**config.mk**
```make
export PLATFORM = asap7
export DESIGN_NAME = tttg_cpu_player
export DESIGN_NICKNAME = d
export VERILOG_FILES = /design/src/rtl/tttg_pkg.sv /design/src/rtl/tttg_line_eval.sv /design/src/rtl/tttg_cpu_player.sv
export SDC_FILE = /design/constraint.sdc
export NUM_CORES = 1
export LEC_CHECK = 0
export ABC_AREA = 1
export ABC_CLOCK_PERIOD_IN_PS = 1400
export BUFFER_PORTS_ARGS = -buffer_cell BUFx3_ASAP7_75t_R
export CAP_MARGIN = 10
export CORE_UTILIZATION = 60
export CORNER = TC
export CTS_CLUSTER_SIZE = 14
export DETAILED_ROUTE_END_ITERATION = 16
export MAX_ROUTING_LAYER = M5
export PLACE_DENSITY = 0.89
export SYNTH_ARGS = -nofsm -noshare
export SYNTH_HDL_FRONTEND = slang
export SYNTH_HIERARCHICAL = 1
export SYNTH_MINIMUM_KEEP_SIZE = 0
export SYNTH_SLANG_ARGS = --single-unit
```
**constraint.sdc**
```tcl
# times in ps, capacitances in fF
create_clock -name clk -period 1400 [get_ports clk]
set_input_delay 350 -clock clk [delete_from_list [all_inputs] [get_ports clk]]
set_output_delay 350 -clock clk [all_outputs]
set_load 10 [all_outputs]
```
**src/rtl/tttg_pkg.sv**
```systemverilog
// Shared types and constant tables for the tic-tac-toe CPU player.
package tttg_pkg;

  typedef logic [1:0] cell_t;

  localparam cell_t CELL_EMPTY = 2'b00;
  localparam cell_t CELL_P1    = 2'b01;
  localparam cell_t CELL_P2    = 2'b10;

  typedef enum logic [2:0] {
    StIdle,
    StScanWin,
    StScanBlk,
    StPick,
    StDrive,
    StConfirm
  } state_e;

  // Zero-based cell indices of the eight winning lines.
  localparam logic [3:0] LINE_TBL [8][3] = '{
    '{4'd0, 4'd1, 4'd2}, '{4'd3, 4'd4, 4'd5}, '{4'd6, 4'd7, 4'd8},
    '{4'd0, 4'd3, 4'd6}, '{4'd1, 4'd4, 4'd7}, '{4'd2, 4'd5, 4'd8},
    '{4'd0, 4'd4, 4'd8}, '{4'd2, 4'd4, 4'd6}
  };

  // Fallback order: centre, corners, then edges (zero-based).
  localparam logic [3:0] PREF_TBL [9] = '{
    4'd4, 4'd0, 4'd2, 4'd6, 4'd8, 4'd1, 4'd3, 4'd5, 4'd7
  };

endpackage

```
**src/rtl/tttg_line_eval.sv**
```systemverilog
// Flags a line holding two of the given mark plus one empty cell, and where the gap is.
module tttg_line_eval
  import tttg_pkg::*;
(
  input  logic [1:0] cell_a,
  input  logic [1:0] cell_b,
  input  logic [1:0] cell_c,
  input  logic [1:0] mark,
  output logic       hit,
  output logic [1:0] offset
);

  always_comb begin
    hit    = 1'b0;
    offset = 2'd0;
    if (cell_a == mark && cell_b == mark && cell_c == CELL_EMPTY) begin
      hit    = 1'b1;
      offset = 2'd2;
    end else if (cell_a == mark && cell_c == mark && cell_b == CELL_EMPTY) begin
      hit    = 1'b1;
      offset = 2'd1;
    end else if (cell_b == mark && cell_c == mark && cell_a == CELL_EMPTY) begin
      hit    = 1'b1;
      offset = 2'd0;
    end
  end

endmodule

```
**src/rtl/tttg_cpu_player.sv**
```systemverilog
// Player-2 opponent: snapshots the board on its turn, scans for win/block/fallback,
// presses the chosen button and confirms the game core recorded the mark.
module tttg_cpu_player
  import tttg_pkg::*;
#(
  parameter int unsigned HOLD_CYCLES = 2,
  parameter int unsigned TIMEOUT     = 15
) (
  input  logic       clk,
  input  logic       reset,
  input  logic       enable,
  input  logic [1:0] pos1,
  input  logic [1:0] pos2,
  input  logic [1:0] pos3,
  input  logic [1:0] pos4,
  input  logic [1:0] pos5,
  input  logic [1:0] pos6,
  input  logic [1:0] pos7,
  input  logic [1:0] pos8,
  input  logic [1:0] pos9,
  input  logic [1:0] who,
  output logic       play2,
  output logic [8:0] button,
  output logic       busy,
  output logic [3:0] move_cell,
  output logic       move_err
);

  localparam int unsigned HW = $clog2(HOLD_CYCLES + 1);
  localparam int unsigned TW = $clog2(TIMEOUT + 1);

  state_e            state;
  logic [8:0][1:0]   live;
  logic [8:0][1:0]   snap;
  logic [2:0]        line_cnt;
  logic [3:0]        target;
  logic [HW-1:0]     hold_cnt;
  logic [TW-1:0]     to_cnt;

  logic [3:0]        n_p1, n_p2;
  logic              any_empty, turn;
  logic              line_hit;
  logic [1:0]        line_off;
  logic [3:0]        hit_tgt, pick_idx, tgt_sel;
  logic              go_drive;

  assign live = {pos9, pos8, pos7, pos6, pos5, pos4, pos3, pos2, pos1};

  always_comb begin
    n_p1      = 4'd0;
    n_p2      = 4'd0;
    any_empty = 1'b0;
    for (int i = 0; i < 9; i++) begin
      if (live[i] == CELL_P1) n_p1 = n_p1 + 4'd1;
      if (live[i] == CELL_P2) n_p2 = n_p2 + 4'd1;
      if (live[i] == CELL_EMPTY) any_empty = 1'b1;
    end
  end

  assign turn = enable && (who == 2'b00) && any_empty && (n_p1 == n_p2 + 4'd1);

  tttg_line_eval u_line_eval (
    .cell_a (snap[LINE_TBL[line_cnt][0]]),
    .cell_b (snap[LINE_TBL[line_cnt][1]]),
    .cell_c (snap[LINE_TBL[line_cnt][2]]),
    .mark   ((state == StScanWin) ? CELL_P2 : CELL_P1),
    .hit    (line_hit),
    .offset (line_off)
  );

  assign hit_tgt = LINE_TBL[line_cnt][line_off];

  // Walk the preference list backwards so the earliest empty entry wins.
  always_comb begin
    pick_idx = PREF_TBL[0];
    for (int i = 8; i >= 0; i--) begin
      if (snap[PREF_TBL[i]] == CELL_EMPTY) pick_idx = PREF_TBL[i];
    end
  end

  assign tgt_sel  = (state == StPick) ? pick_idx : hit_tgt;
  assign go_drive = (state == StPick) ||
                    (((state == StScanWin) || (state == StScanBlk)) && line_hit);

  always_ff @(posedge clk) begin
    if (reset) begin
      state     <= StIdle;
      snap      <= '0;
      line_cnt  <= 3'd0;
      target    <= 4'd0;
      hold_cnt  <= '0;
      to_cnt    <= '0;
      play2     <= 1'b0;
      button    <= 9'd0;
      busy      <= 1'b0;
      move_cell <= 4'd0;
      move_err  <= 1'b0;
    end else begin
      move_err <= 1'b0;
      case (state)
        StIdle: begin
          if (turn) begin
            snap     <= live;
            line_cnt <= 3'd0;
            busy     <= 1'b1;
            state    <= StScanWin;
          end
        end
        StScanWin, StScanBlk, StPick: begin
          if (!enable) begin
            busy  <= 1'b0;
            state <= StIdle;
          end else if (go_drive) begin
            target    <= tgt_sel;
            button    <= 9'd1 << tgt_sel;
            play2     <= 1'b1;
            move_cell <= tgt_sel + 4'd1;
            hold_cnt  <= HW'(1);
            state     <= StDrive;
          end else if (line_cnt == 3'd7) begin
            line_cnt <= 3'd0;
            state    <= (state == StScanWin) ? StScanBlk : StPick;
          end else begin
            line_cnt <= line_cnt + 3'd1;
          end
        end
        StDrive: begin
          if (hold_cnt == HW'(HOLD_CYCLES)) begin
            play2  <= 1'b0;
            button <= 9'd0;
            to_cnt <= TW'(1);
            state  <= StConfirm;
          end else begin
            hold_cnt <= hold_cnt + HW'(1);
          end
        end
        StConfirm: begin
          if (live[target] == CELL_P2) begin
            busy  <= 1'b0;
            state <= StIdle;
          end else if (live[target] == CELL_P1 || to_cnt == TW'(TIMEOUT)) begin
            move_err <= 1'b1;
            busy     <= 1'b0;
            state    <= StIdle;
          end else begin
            to_cnt <= to_cnt + TW'(1);
          end
        end
        default: begin
          busy  <= 1'b0;
          state <= StIdle;
        end
      endcase
    end
  end

endmodule

```
==> results.yml, run 1 <==
placed_design:
  place_area_sq_um: 73.3
  gp_congestion: 0.629
  dpl.cell_count: 737
  dp_hpwl_um: 1090
  io_buffers: 38
timing:
  max_freq_mhz: 1010
  whs_ps: 54.8
  max_slew.worst_pin.slew_ps: 201
  layout_min_cycle_time_ps: 993
  finalCritPeriodShare_pct: 70.9
  rsz0062_at_grt: "false"
  hold_viol: 0
  finalSetupViolCount: 0
  relSlewSlack_pct: 37.2
  fin_skew_ps: 4.77
  fin_tns_setup_ps: 0
  slew_viol_final: 0
route:
  vias: 5336
  wl_per_cell_um: 1.76
  vias_per_cell: 7.16
  drc: 0
  firstDrtPassIters: 4
  wl_m3_um: 699
  wl_m4_um: 120
  first_iter_violations: 141
  ant_nets: 0
  m2_length_um: 476
  drt-total-wl_um: 1310
setup_path:
  startpoint_type: "input port"
  r2r-start: "line_cnt[2]"
  critPathKind: "in -> reg"
  cp_max_fo: 21
  reg2reg_depth: 21
  worstPathRequired_ps: 1445
  r2r-end: "button[3]"
  r2r_slack_ps: 699
  crit_arrival_ps: 1038
  cp-end-kind: "flip-flop"
global_route:
  grt_start_max_net_pins: 28
  grt_pass1_vias: 5000
  grt_pass1_wl_um: 2230
  track_usage_pct: 13.0
  overflow: 0
finish:
  multi_input_area_sq_um: 48.2
  final_util_pct: 66.4
  layout-drive-gt1-share_pct: 24.9
  final_area_sq_um: 74.7
  area.growth.synth_to_final_pct: 8.28
  antennaDiodeCount: 0
  final-seq-area_sq_um: 14.6
  nets: 691
  stdcell_count: 745
  fillCellCount: 577
clocking:
  postCtsSetupBuffers: 0
  htreeDepth: 2
  cts_hold_buf: 0
  path_clk_slew_ps: 31
  cts-root-buf: "BUFx4"
  clock_tree.buffer_depth: 2
  cts_buffers: 5
  clock_latency_ps: 60
  cts_tree: "built"
  clock_sinks: 50
  cts_resized: 0
pwr:
  p_leak_nw: 68.8
  powerDensity_nw_per_um2: 4150
  ir_drop_mv: 2.69
logic_synthesis:
  yosys-top-cells-area: "DFFHQNx1, AO21x1, NOR2x1, AOI21x1, INVx1"
  yosysUniqueCellTypes: 37
  synth_fp_nets: 663
  syn_area_sq_um: 69.0
  synth_area_leader_cell: "DFFHQNx1"
  synth_cells: 638
  ys_warn_count: 33
  synthArstFlopShare_pct: 0
  ys_seq_area_share_pct: 21.1
  synth_commonest_cells: "INVx1, AO21x1, NOR2x1"
  avgSynthCellArea_sq_um: 0.108
  yosysMostFrequentCell: "INVx1"
  yosysTopAreaCellShare_pct: 21.1
  synth-seq-cells: 50
  synth_ff_type: "DFFHQNx1"
hold_path:
  min_path_type: "reg -> reg"
  hp-start: "busy"
  worstHoldPathCells: 1
  whs_endpoint: "busy"
floorplan:
  die_x_um: 12.7
  start_util_pct: 61.3
  ioPinCount: 39
  die_area_sq_um: 162
  rows: 39
  die_h_um: 12.7
  core_sq_um: 113
run_status:
  status: "finished clean"
run:
  maxCapViolCount: 0
[kinds of logic after synthesis]
kind of cell | share of synthesized area, %
fa+ha+maj | 0.591
xor+xnor | 5.24
buf+inv | 9.10
flops | 21.1
compound gates | 32.8
simple gates | 31.1
[metal layers]
metal  share of wire [%]  global-route usage [%]
M3                    53                    21.9
M7                     0                       -
M4                   9.1                    1.66
M5                   1.1                   0.857
M2                    36                    23.5
M6                     0                       -
[worst max-delay path, cell delays in order]
cell     delay, ps
BUFx3           17
INVx3           13
NOR2x1          15
AND3x1          30
INVx1           12
NAND2x1         12
XOR2x2          30
FAx1            79
XOR2x2          48
NAND3x1         20
NAND2x1         29
NOR2x1          27
INVx1           30
NAND2x1         20
NOR2x1          19
INVx1           14
AOI21x1         19
NOR2x1          18
XOR2x1          29
XOR2x1          22
NAND3x1         15
AOI21x1         71
AOI21x1         43
AND2x2          36
NOR2x1          11
[flip-flops by register name (all words and copies together) (netlist names)]
register   count
snap          18
button         9
move_cell      4
target         4
to_cnt         4
line_cnt       3
state          3
hold_cnt       2
busy           1
move_err       1
play2          1
[layout by cell type, fill, tap and decap left out, drive strengths merged]
master and count:
AND2 41, AND3 29, AND4 1, AND5 1, AO21 86, AO22 1
AO221 1, AO31 1, AO32 3, AOI21 45, AOI22 6, BUF 45
DFFHQN 50, FA 2, INV 109, NAND2 40, NAND3 10, NOR2 72
NOR3 2, OA21 28, OA211 9, OA22 1, OAI21 34, OAI22 1
OR3 26, OR4 1, XNOR2 3, XOR2 19
[worst max path at each step]
stage,end,startpoint,slack [ps]
2_1_floorplan,snap[10],pos1[0],450
3_3_place_gp,line_cnt[0],pos1[0],367
3_5_place_dp,line_cnt[0],pos1[0],342
4_1_cts,line_cnt[0],pos1[0],408
5_1_grt,line_cnt[0],pos1[0],372
6_report,line_cnt[0],pos1[0],407
[power by group]
group	switching (W)	internal [W]	leakage [nW]	total, W
Combinational	0.000129	0.0000872	55.7	0.000216
Sequential	0.00000594	0.0000525	11.0	0.0000584
Clock	0.0000143	0.0000210	2.11	0.0000353
[stage by stage]
| step | total power, W | setup slack (ps) |
|---|---|---|
| after floorplan | 0.000256 | 450 |
| after global placement | 0.000272 | 367 |
| after detailed placement | 0.000275 | 342 |
| after CTS | 0.000309 | 408 |
| after global routing | 0.000321 | 372 |
| final | 0.000310 | 407 |
[area by class of cell]
cell class,instances,area share [%]
Timing Repair Buffer,38,4.45
Clock buffer,7,1.85
Tap cell,78,3.04
Inverter,108,6.61
Clock inverter,1,0.0975
Multi-Input combinational cell,463,64.4
Sequential cell,50,19.5
Power figures use the tool's default switching activity.
==> inputs of run 2 (changes only) <==
Settings changed: ABC_CLOCK_PERIOD_IN_PS 1400 to 1020.
Clock period 1400 ps to 1020 ps, I/O delays scaled along.
==> run 2 against run 1 <==
  * Combinational power up 38%
  * Clock skew decreased by 1.1 ps
  * Largest power group unchanged
  * Utilization is 0.54 points lower
  * Setup slack worse by 260 ps
  * Non-clock buffer count grew 1
  * First-iteration DRC count down 35%
  * Hold slack worse by 0.80 ps
  * Highest routed layer unchanged
  * Clock-buffer cell count decreased by 2
  * Clock power shrank 15%
==> results.yml, run 2 (same netlist as run 1, synthesis figures left out) <==
setup_path:
  startpoint_type: "input port"
  critPathKind: "in -> reg"
  cpMostUsedCell: "NOR2x1"
  reg2reg_depth: 21
  slowest_stage: "FAx1"
  r2r_slack_ps: 331
  r2r-end: "button[2]"
  cpLargestDelayFamily: "simple AND/OR/NAND/NOR gates"
  crit_end: "line_cnt[2]"
  r2r-start: "line_cnt[2]"
  cp_max_fo: 13
  cp_num_buf_inv: 5
  critPathMaxStageDelay_ps: 77
  timing.critical_path.from: "pos1[0]"
  cp-end-kind: "flip-flop"
  crit_arrival_ps: 917
  path_depth: 25
  worstPathRequired_ps: 1065
floorplan:
  core_sq_um: 113
  die_area_sq_um: 162
  die_x_um: 12.7
  start_util_pct: 61.3
  die_h_um: 12.7
  rows: 39
  ioPinCount: 39
finish:
  layout-drive-gt1-share_pct: 25.0
  final_cell_mix: "INVx1, AO21x1, NOR2x1"
  final-seq-area_sq_um: 14.6
  layout_commonest_cell: "INVx1"
  nets: 692
  fillCellCount: 576
  top_register: "snap"
  final_util_pct: 65.8
  largest_reg_flops: 18
  area.growth.synth_to_final_pct: 7.39
  multi_input_area_sq_um: 48.2
  antennaDiodeCount: 0
  top_regs: "snap (18), button (9)"
placed_design:
  dp_hpwl_um: 1080
  io_buffers: 38
  gp_congestion: 0.643
timing:
  fin_skew_ps: 3.71
  relSlewSlack_pct: 38.4
  rsz0062_at_grt: "false"
  slew_viol_final: 0
  layout_min_cycle_time_ps: 871
  max_slew.worst_pin.slew_ps: 197
  hold_viol: 0
  fin_tns_setup_ps: 0
  finalSetupViolCount: 0
  finalCritPeriodShare_pct: 85.4
  max_freq_mhz: 1150
route:
  drt-total-wl_um: 1280
  drc: 0
  vias_per_cell: 7.06
  ant_nets: 0
  first_iter_violations: 92
  firstDrtPassIters: 3
  vias: 5268
  wl_per_cell_um: 1.72
clocking:
  cts-root-buf: "BUFx4"
  clock_sinks: 50
  clock_tree.buffer_depth: 2
  postCtsSetupBuffers: 0
  clock_latency_ps: 59
  cts_resized: 0
  cts_hold_buf: 0
  cts_tree: "built"
  htreeDepth: 2
  path_clk_slew_ps: 31
  cts_buffers: 5
global_route:
  grt_start_max_net_pins: 28
  grt_pass1_wl_um: 2200
  grt_pass1_vias: 5020
  track_usage_pct: 12.9
  overflow: 0
pwr:
  powerDensity_nw_per_um2: 5480
  ir_drop_mv: 4.42
  p_leak_nw: 67.8
run:
  maxCapViolCount: 0
hold_path:
  hp-start: "busy"
  min_path_type: "reg -> reg"
run_status:
  status: "finished clean"
-- run 2: layout make-up --
type | instances | area share (%)
Sequential cell | 50 | 19.7
Clock buffer | 5 | 0.688
Timing Repair Buffer | 39 | 4.60
Tap cell | 78 | 3.07
Clock inverter | 3 | 0.334
Multi-Input combinational cell | 463 | 65.0
Inverter | 108 | 6.67
-- run 2: worst min-delay path by stage --
stage                     endpoint  slack, ps  depth (start not counted)
after floorplan               busy         51                          1
after CTS                     busy         55                          1
after global routing          busy         57                          1
after detailed placement      busy         56                          1
final                         busy         54                          1
after global placement        busy         56                          1
-- run 2: per-layer routing --
layer	share of wire, %	GRT usage [%]	wire [um]	vias to the layer above
M5	1.7	1.44	22	0
M4	9.3	2.12	119	35
M1	-	-	-	2150
M7	0	-	0	-
M2	36	22.8	458	2785
M3	53	21.4	680	298
M6	0	-	0	0
-- run 2: per-stage QoR --
| step | std cells | instance area [sq um] | hold slack, ps | worst slack [ps] | power [W] |
|---|---|---|---|---|---|
| detailed placement | 738 | 73.4 | 55.9 | 86.9 | 0.000378 |
| CTS | 746 | 74.1 | 55.1 | 152 | 0.000406 |
| floorplan | 638 | 69.0 | 51.4 | 165 | 0.000352 |
| global route | 746 | 74.1 | 57.2 | 118 | 0.000423 |
| global placement | 738 | 73.4 | 56.0 | 111 | 0.000373 |
| finish | 746 | 74.1 | 54.0 | 149 | 0.000407 |
-- run 2: worst register-to-register path, stage delays in order, from the launching register on --
cell and delay, ps:
DFFHQNx1 68, INVx1 35, AO21x1 39, NOR2x1 53
AO21x1 37, INVx1 19, AO21x1 25, AO21x1 23
AO21x1 23, NAND2x1 19, XOR2x1 30, NOR2x2 21
NAND3x2 26, NAND3x1 15, AO21x1 30, AND2x2 40
INVx1 66, NOR2x1 29, INVx1 22, NOR2x1 24
AO21x1 26, AND2x2 19
-- run 2: power by group --
group	total (W)	internal, W	switching [W]
sequential	0.0000800	0.0000721	0.00000792
clock	0.0000299	0.0000104	0.0000195
combinational	0.000297	0.000120	0.000177
total	0.000407	0.000202	0.000204
==> inputs of run 3 (changes only) <==
Settings changed: SYNTH_HIERARCHICAL 1 to default, SYNTH_MINIMUM_KEEP_SIZE 0 to default.
==> run 3 against run 2 <==
  * Global-route usage grew 0.39 points
  * Routed wire length grew 10%
  * Utilization shrank 1.4 points
  * Critical path type unchanged
  * Sequential share of layout area shrank 1.4 points
  * Critical path depth shrank 3
  * Flip-flop and latch count is the same
  * Clock skew grew 1.8 ps
  * Register-to-register slack gained 40 ps
  * Area after synthesis grew 9.1%
  * Synthesized cell count grew 8.3%
==> results.yml, run 3 <==
clocking:
  cts_buffers: 5
  cts_tree: "built"
  clock_sinks: 50
  htreeDepth: 2
  cts_hold_buf: 0
  cts-root-buf: "BUFx4"
  cts_resized: 0
  path_clk_slew_ps: 30
  postCtsSetupBuffers: 0
  clock_tree.buffer_depth: 2
  clock_latency_ps: 61
setup_path:
  path_cells: "BUFx3 > INVx1 > NAND2x1 > XOR2x2 > XOR2x2 > FAx1 > FAx1 > INVx1 > NOR2x1 > OR3x1 > NAND2x1 > INVx1 > OAI21x1 > NAND3x1 > NAND2x1 > XOR2x2 > AND2x2 > NAND2x1 > BUFx3 > NAND2x2 > XOR2x2 > NOR2x1"
  critPathMaxStageDelay_ps: 100
  cpLargestDelayFamily: "adder cells"
  slowest_stage: "FAx1"
  cp_max_fo: 22
  crit_arrival_ps: 932
  startpoint_type: "input port"
  worstPathRequired_ps: 1069
  cp-end-kind: "flip-flop"
  cp_num_buf_inv: 5
  critPathKind: "in -> reg"
floorplan:
  ioPinCount: 39
  die_x_um: 13.2
  rows: 41
  die_h_um: 13.2
  die_area_sq_um: 174
  start_util_pct: 60.9
  core_sq_um: 124
timing:
  max_freq_mhz: 1130
  fin_tns_setup_ps: 0
  slew_viol_final: 0
  layout_min_cycle_time_ps: 883
  finalSetupViolCount: 0
  rsz0062_at_grt: "false"
  max_slew.worst_pin.slew_ps: 177
  hold_viol: 0
  setup_ws_ps: 137
  relSlewSlack_pct: 44.8
  finalCritPeriodShare_pct: 86.6
  fin_skew_ps: 5.52
finish:
  area.growth.synth_to_final_pct: 5.90
  final_area_sq_um: 79.8
  nets: 748
  layout_commonest_cell: "INVx1"
  top_regs: "snap (18), button (9)"
  multi_input_area_sq_um: 52.8
  largest_reg_flops: 18
  stdcell_count: 803
  final_cell_mix: "INVx1, NAND2x1, AOI21x1"
  layout-drive-gt1-share_pct: 22.5
  fillCellCount: 621
  top_register: "snap"
  antennaDiodeCount: 0
  final-seq-area_sq_um: 14.6
route:
  first_iter_violations: 126
  drc: 0
  ant_nets: 0
  firstDrtPassIters: 3
  drt-total-wl_um: 1410
  wl_per_cell_um: 1.76
  vias_per_cell: 6.91
  vias: 5549
run:
  maxCapViolCount: 0
placed_design:
  io_buffers: 38
  dp_hpwl_um: 1250
  dpl.cell_count: 795
  dp_slack_ps: 71.6
  gp_congestion: 0.659
  place_area_sq_um: 79.0
pwr:
  ir_drop_mv: 2.86
  p_int_w: 0.000159
  switchingPower_w: 0.000186
  power.share.switching_pct: 54.0
  comb_power_share_pct: 68.4
  p_seq_share_pct: 22.5
  powerDensity_nw_per_um2: 4320
  p_leak_nw: 72.1
  clkPwrFrac_pct: 9.1
logic_synthesis:
  synth_area_leader_cell: "DFFHQNx1"
  ys_seq_area_share_pct: 19.4
  synth_cells: 691
  syn_area_sq_um: 75.3
  yosys-top-cells-area: "DFFHQNx1, AOI21x1, NAND2x1, NOR2x1, OAI21x1"
  synth_ff_type: "DFFHQNx1"
  yosysMostFrequentCell: "INVx1"
  yosysTopAreaCellShare_pct: 19.4
  synthArstFlopShare_pct: 0
  ys_warn_count: 1
  synth_commonest_cells: "INVx1, NAND2x1, AOI21x1"
  synth-seq-cells: 50
  synth_fp_nets: 719
  yosysUniqueCellTypes: 39
  avgSynthCellArea_sq_um: 0.109
run_status:
  status: "finished clean"
global_route:
  grt_pass1_wl_um: 2400
  overflow: 0
  track_usage_pct: 13.3
  grt_start_max_net_pins: 27
  grt_pass1_vias: 5353
hold_path:
  min_path_type: "reg -> reg"
==> run 3: cell types whose count changed after synthesis, moves of 6 or more <==
cell and change:
OAI21x1 +21, AND3x1 -21, AOI21x1 +38, NOR3x1 +6, OR3x1 -16, INVx1 +16, XOR2x1 -6, AND2x2 -17
NAND2x1 +49, OA21x2 +17, NOR2x1 +14, AO21x1 -47, BUFx2 -10
==> run 3: cell type report <==
type | count | share of cell area (%)
inverters | 127 | 7.27
well taps | 82 | 3.00
repair buffers | 39 | 4.28
multi-input cells | 497 | 66.2
flip-flops and latches | 50 | 18.3
clock buffers | 5 | 0.640
clock inverters | 3 | 0.384
==> run 3: worst paths after layout <==
| check | end | start | cells after the start | slack, ps |
|---|---|---|---|---|
| hold / removal | to_cnt[2] | to_cnt[2] | 1 | 59 |
| setup / recovery | line_cnt[0] | pos1[1] | 22 | 137 |
| setup reg to reg | button[1] | line_cnt[1] | 16 | 371 |
| hold reg to reg | to_cnt[2] | to_cnt[2] | 1 | 59 |
==> run 3: metal layers <==
metal / track usage, % / part of all wire (%) / vias to the layer above / routed length [um]
M1: - / - / 2270 / -
M2: 20.8 / 34 / 2996 / 478
M3: 24.2 / 57 / 241 / 800
M4: 1.06 / 6.3 / 42 / 89
M5: 2.74 / 3.1 / 0 / 44
M6: - / 0 / 0 / 0
M7: - / 0 / - / 0
==> run 3: power by group through the flow <==
stage	sequential, W	combinational [W]	clock (W)
finish	0.0000774	0.000236	0.0000313
global route	0.0000780	0.000246	0.0000331
CTS	0.0000773	0.000235	0.0000317
detailed placement	0.0000800	0.000235	0
global placement	0.0000797	0.000231	0
floorplan	0.0000748	0.000223	0
==> run 3: cells by family after synthesis <==
kind of cell    Yosys count  share of synthesized area (%)
fa+ha+maj                 5                           1.35
simple gates            242                           31.2
flops                    50                           19.4
buf+inv                 144                           10.6
xor+xnor                 14                           3.00
compound gates          236                           34.5
==> run 3: worst register-to-register path, delay by kind of cell (launching register included) <==
family / cells / stage delay (ps)
compound gates: 4 / 126
xor+xnor: 1 / 95
buf+inv: 2 / 63
flops: 1 / 117
simple gates: 9 / 235
==> run 3: through the flow <==
| step | utilization, % | hold WS (ps) | total power, W |
|---|---|---|---|
| 4_1_cts | 64.5 | 59.6 | 0.000344 |
| 3_5_place_dp | 63.8 | 59.9 | 0.000315 |
| 2_1_floorplan | - | 55.3 | 0.000298 |
| 3_3_place_gp | 63.8 | 59.1 | 0.000310 |
| 6_report | 64.5 | 59.2 | 0.000344 |
| 5_1_grt | 64.5 | 61.8 | 0.000357 |
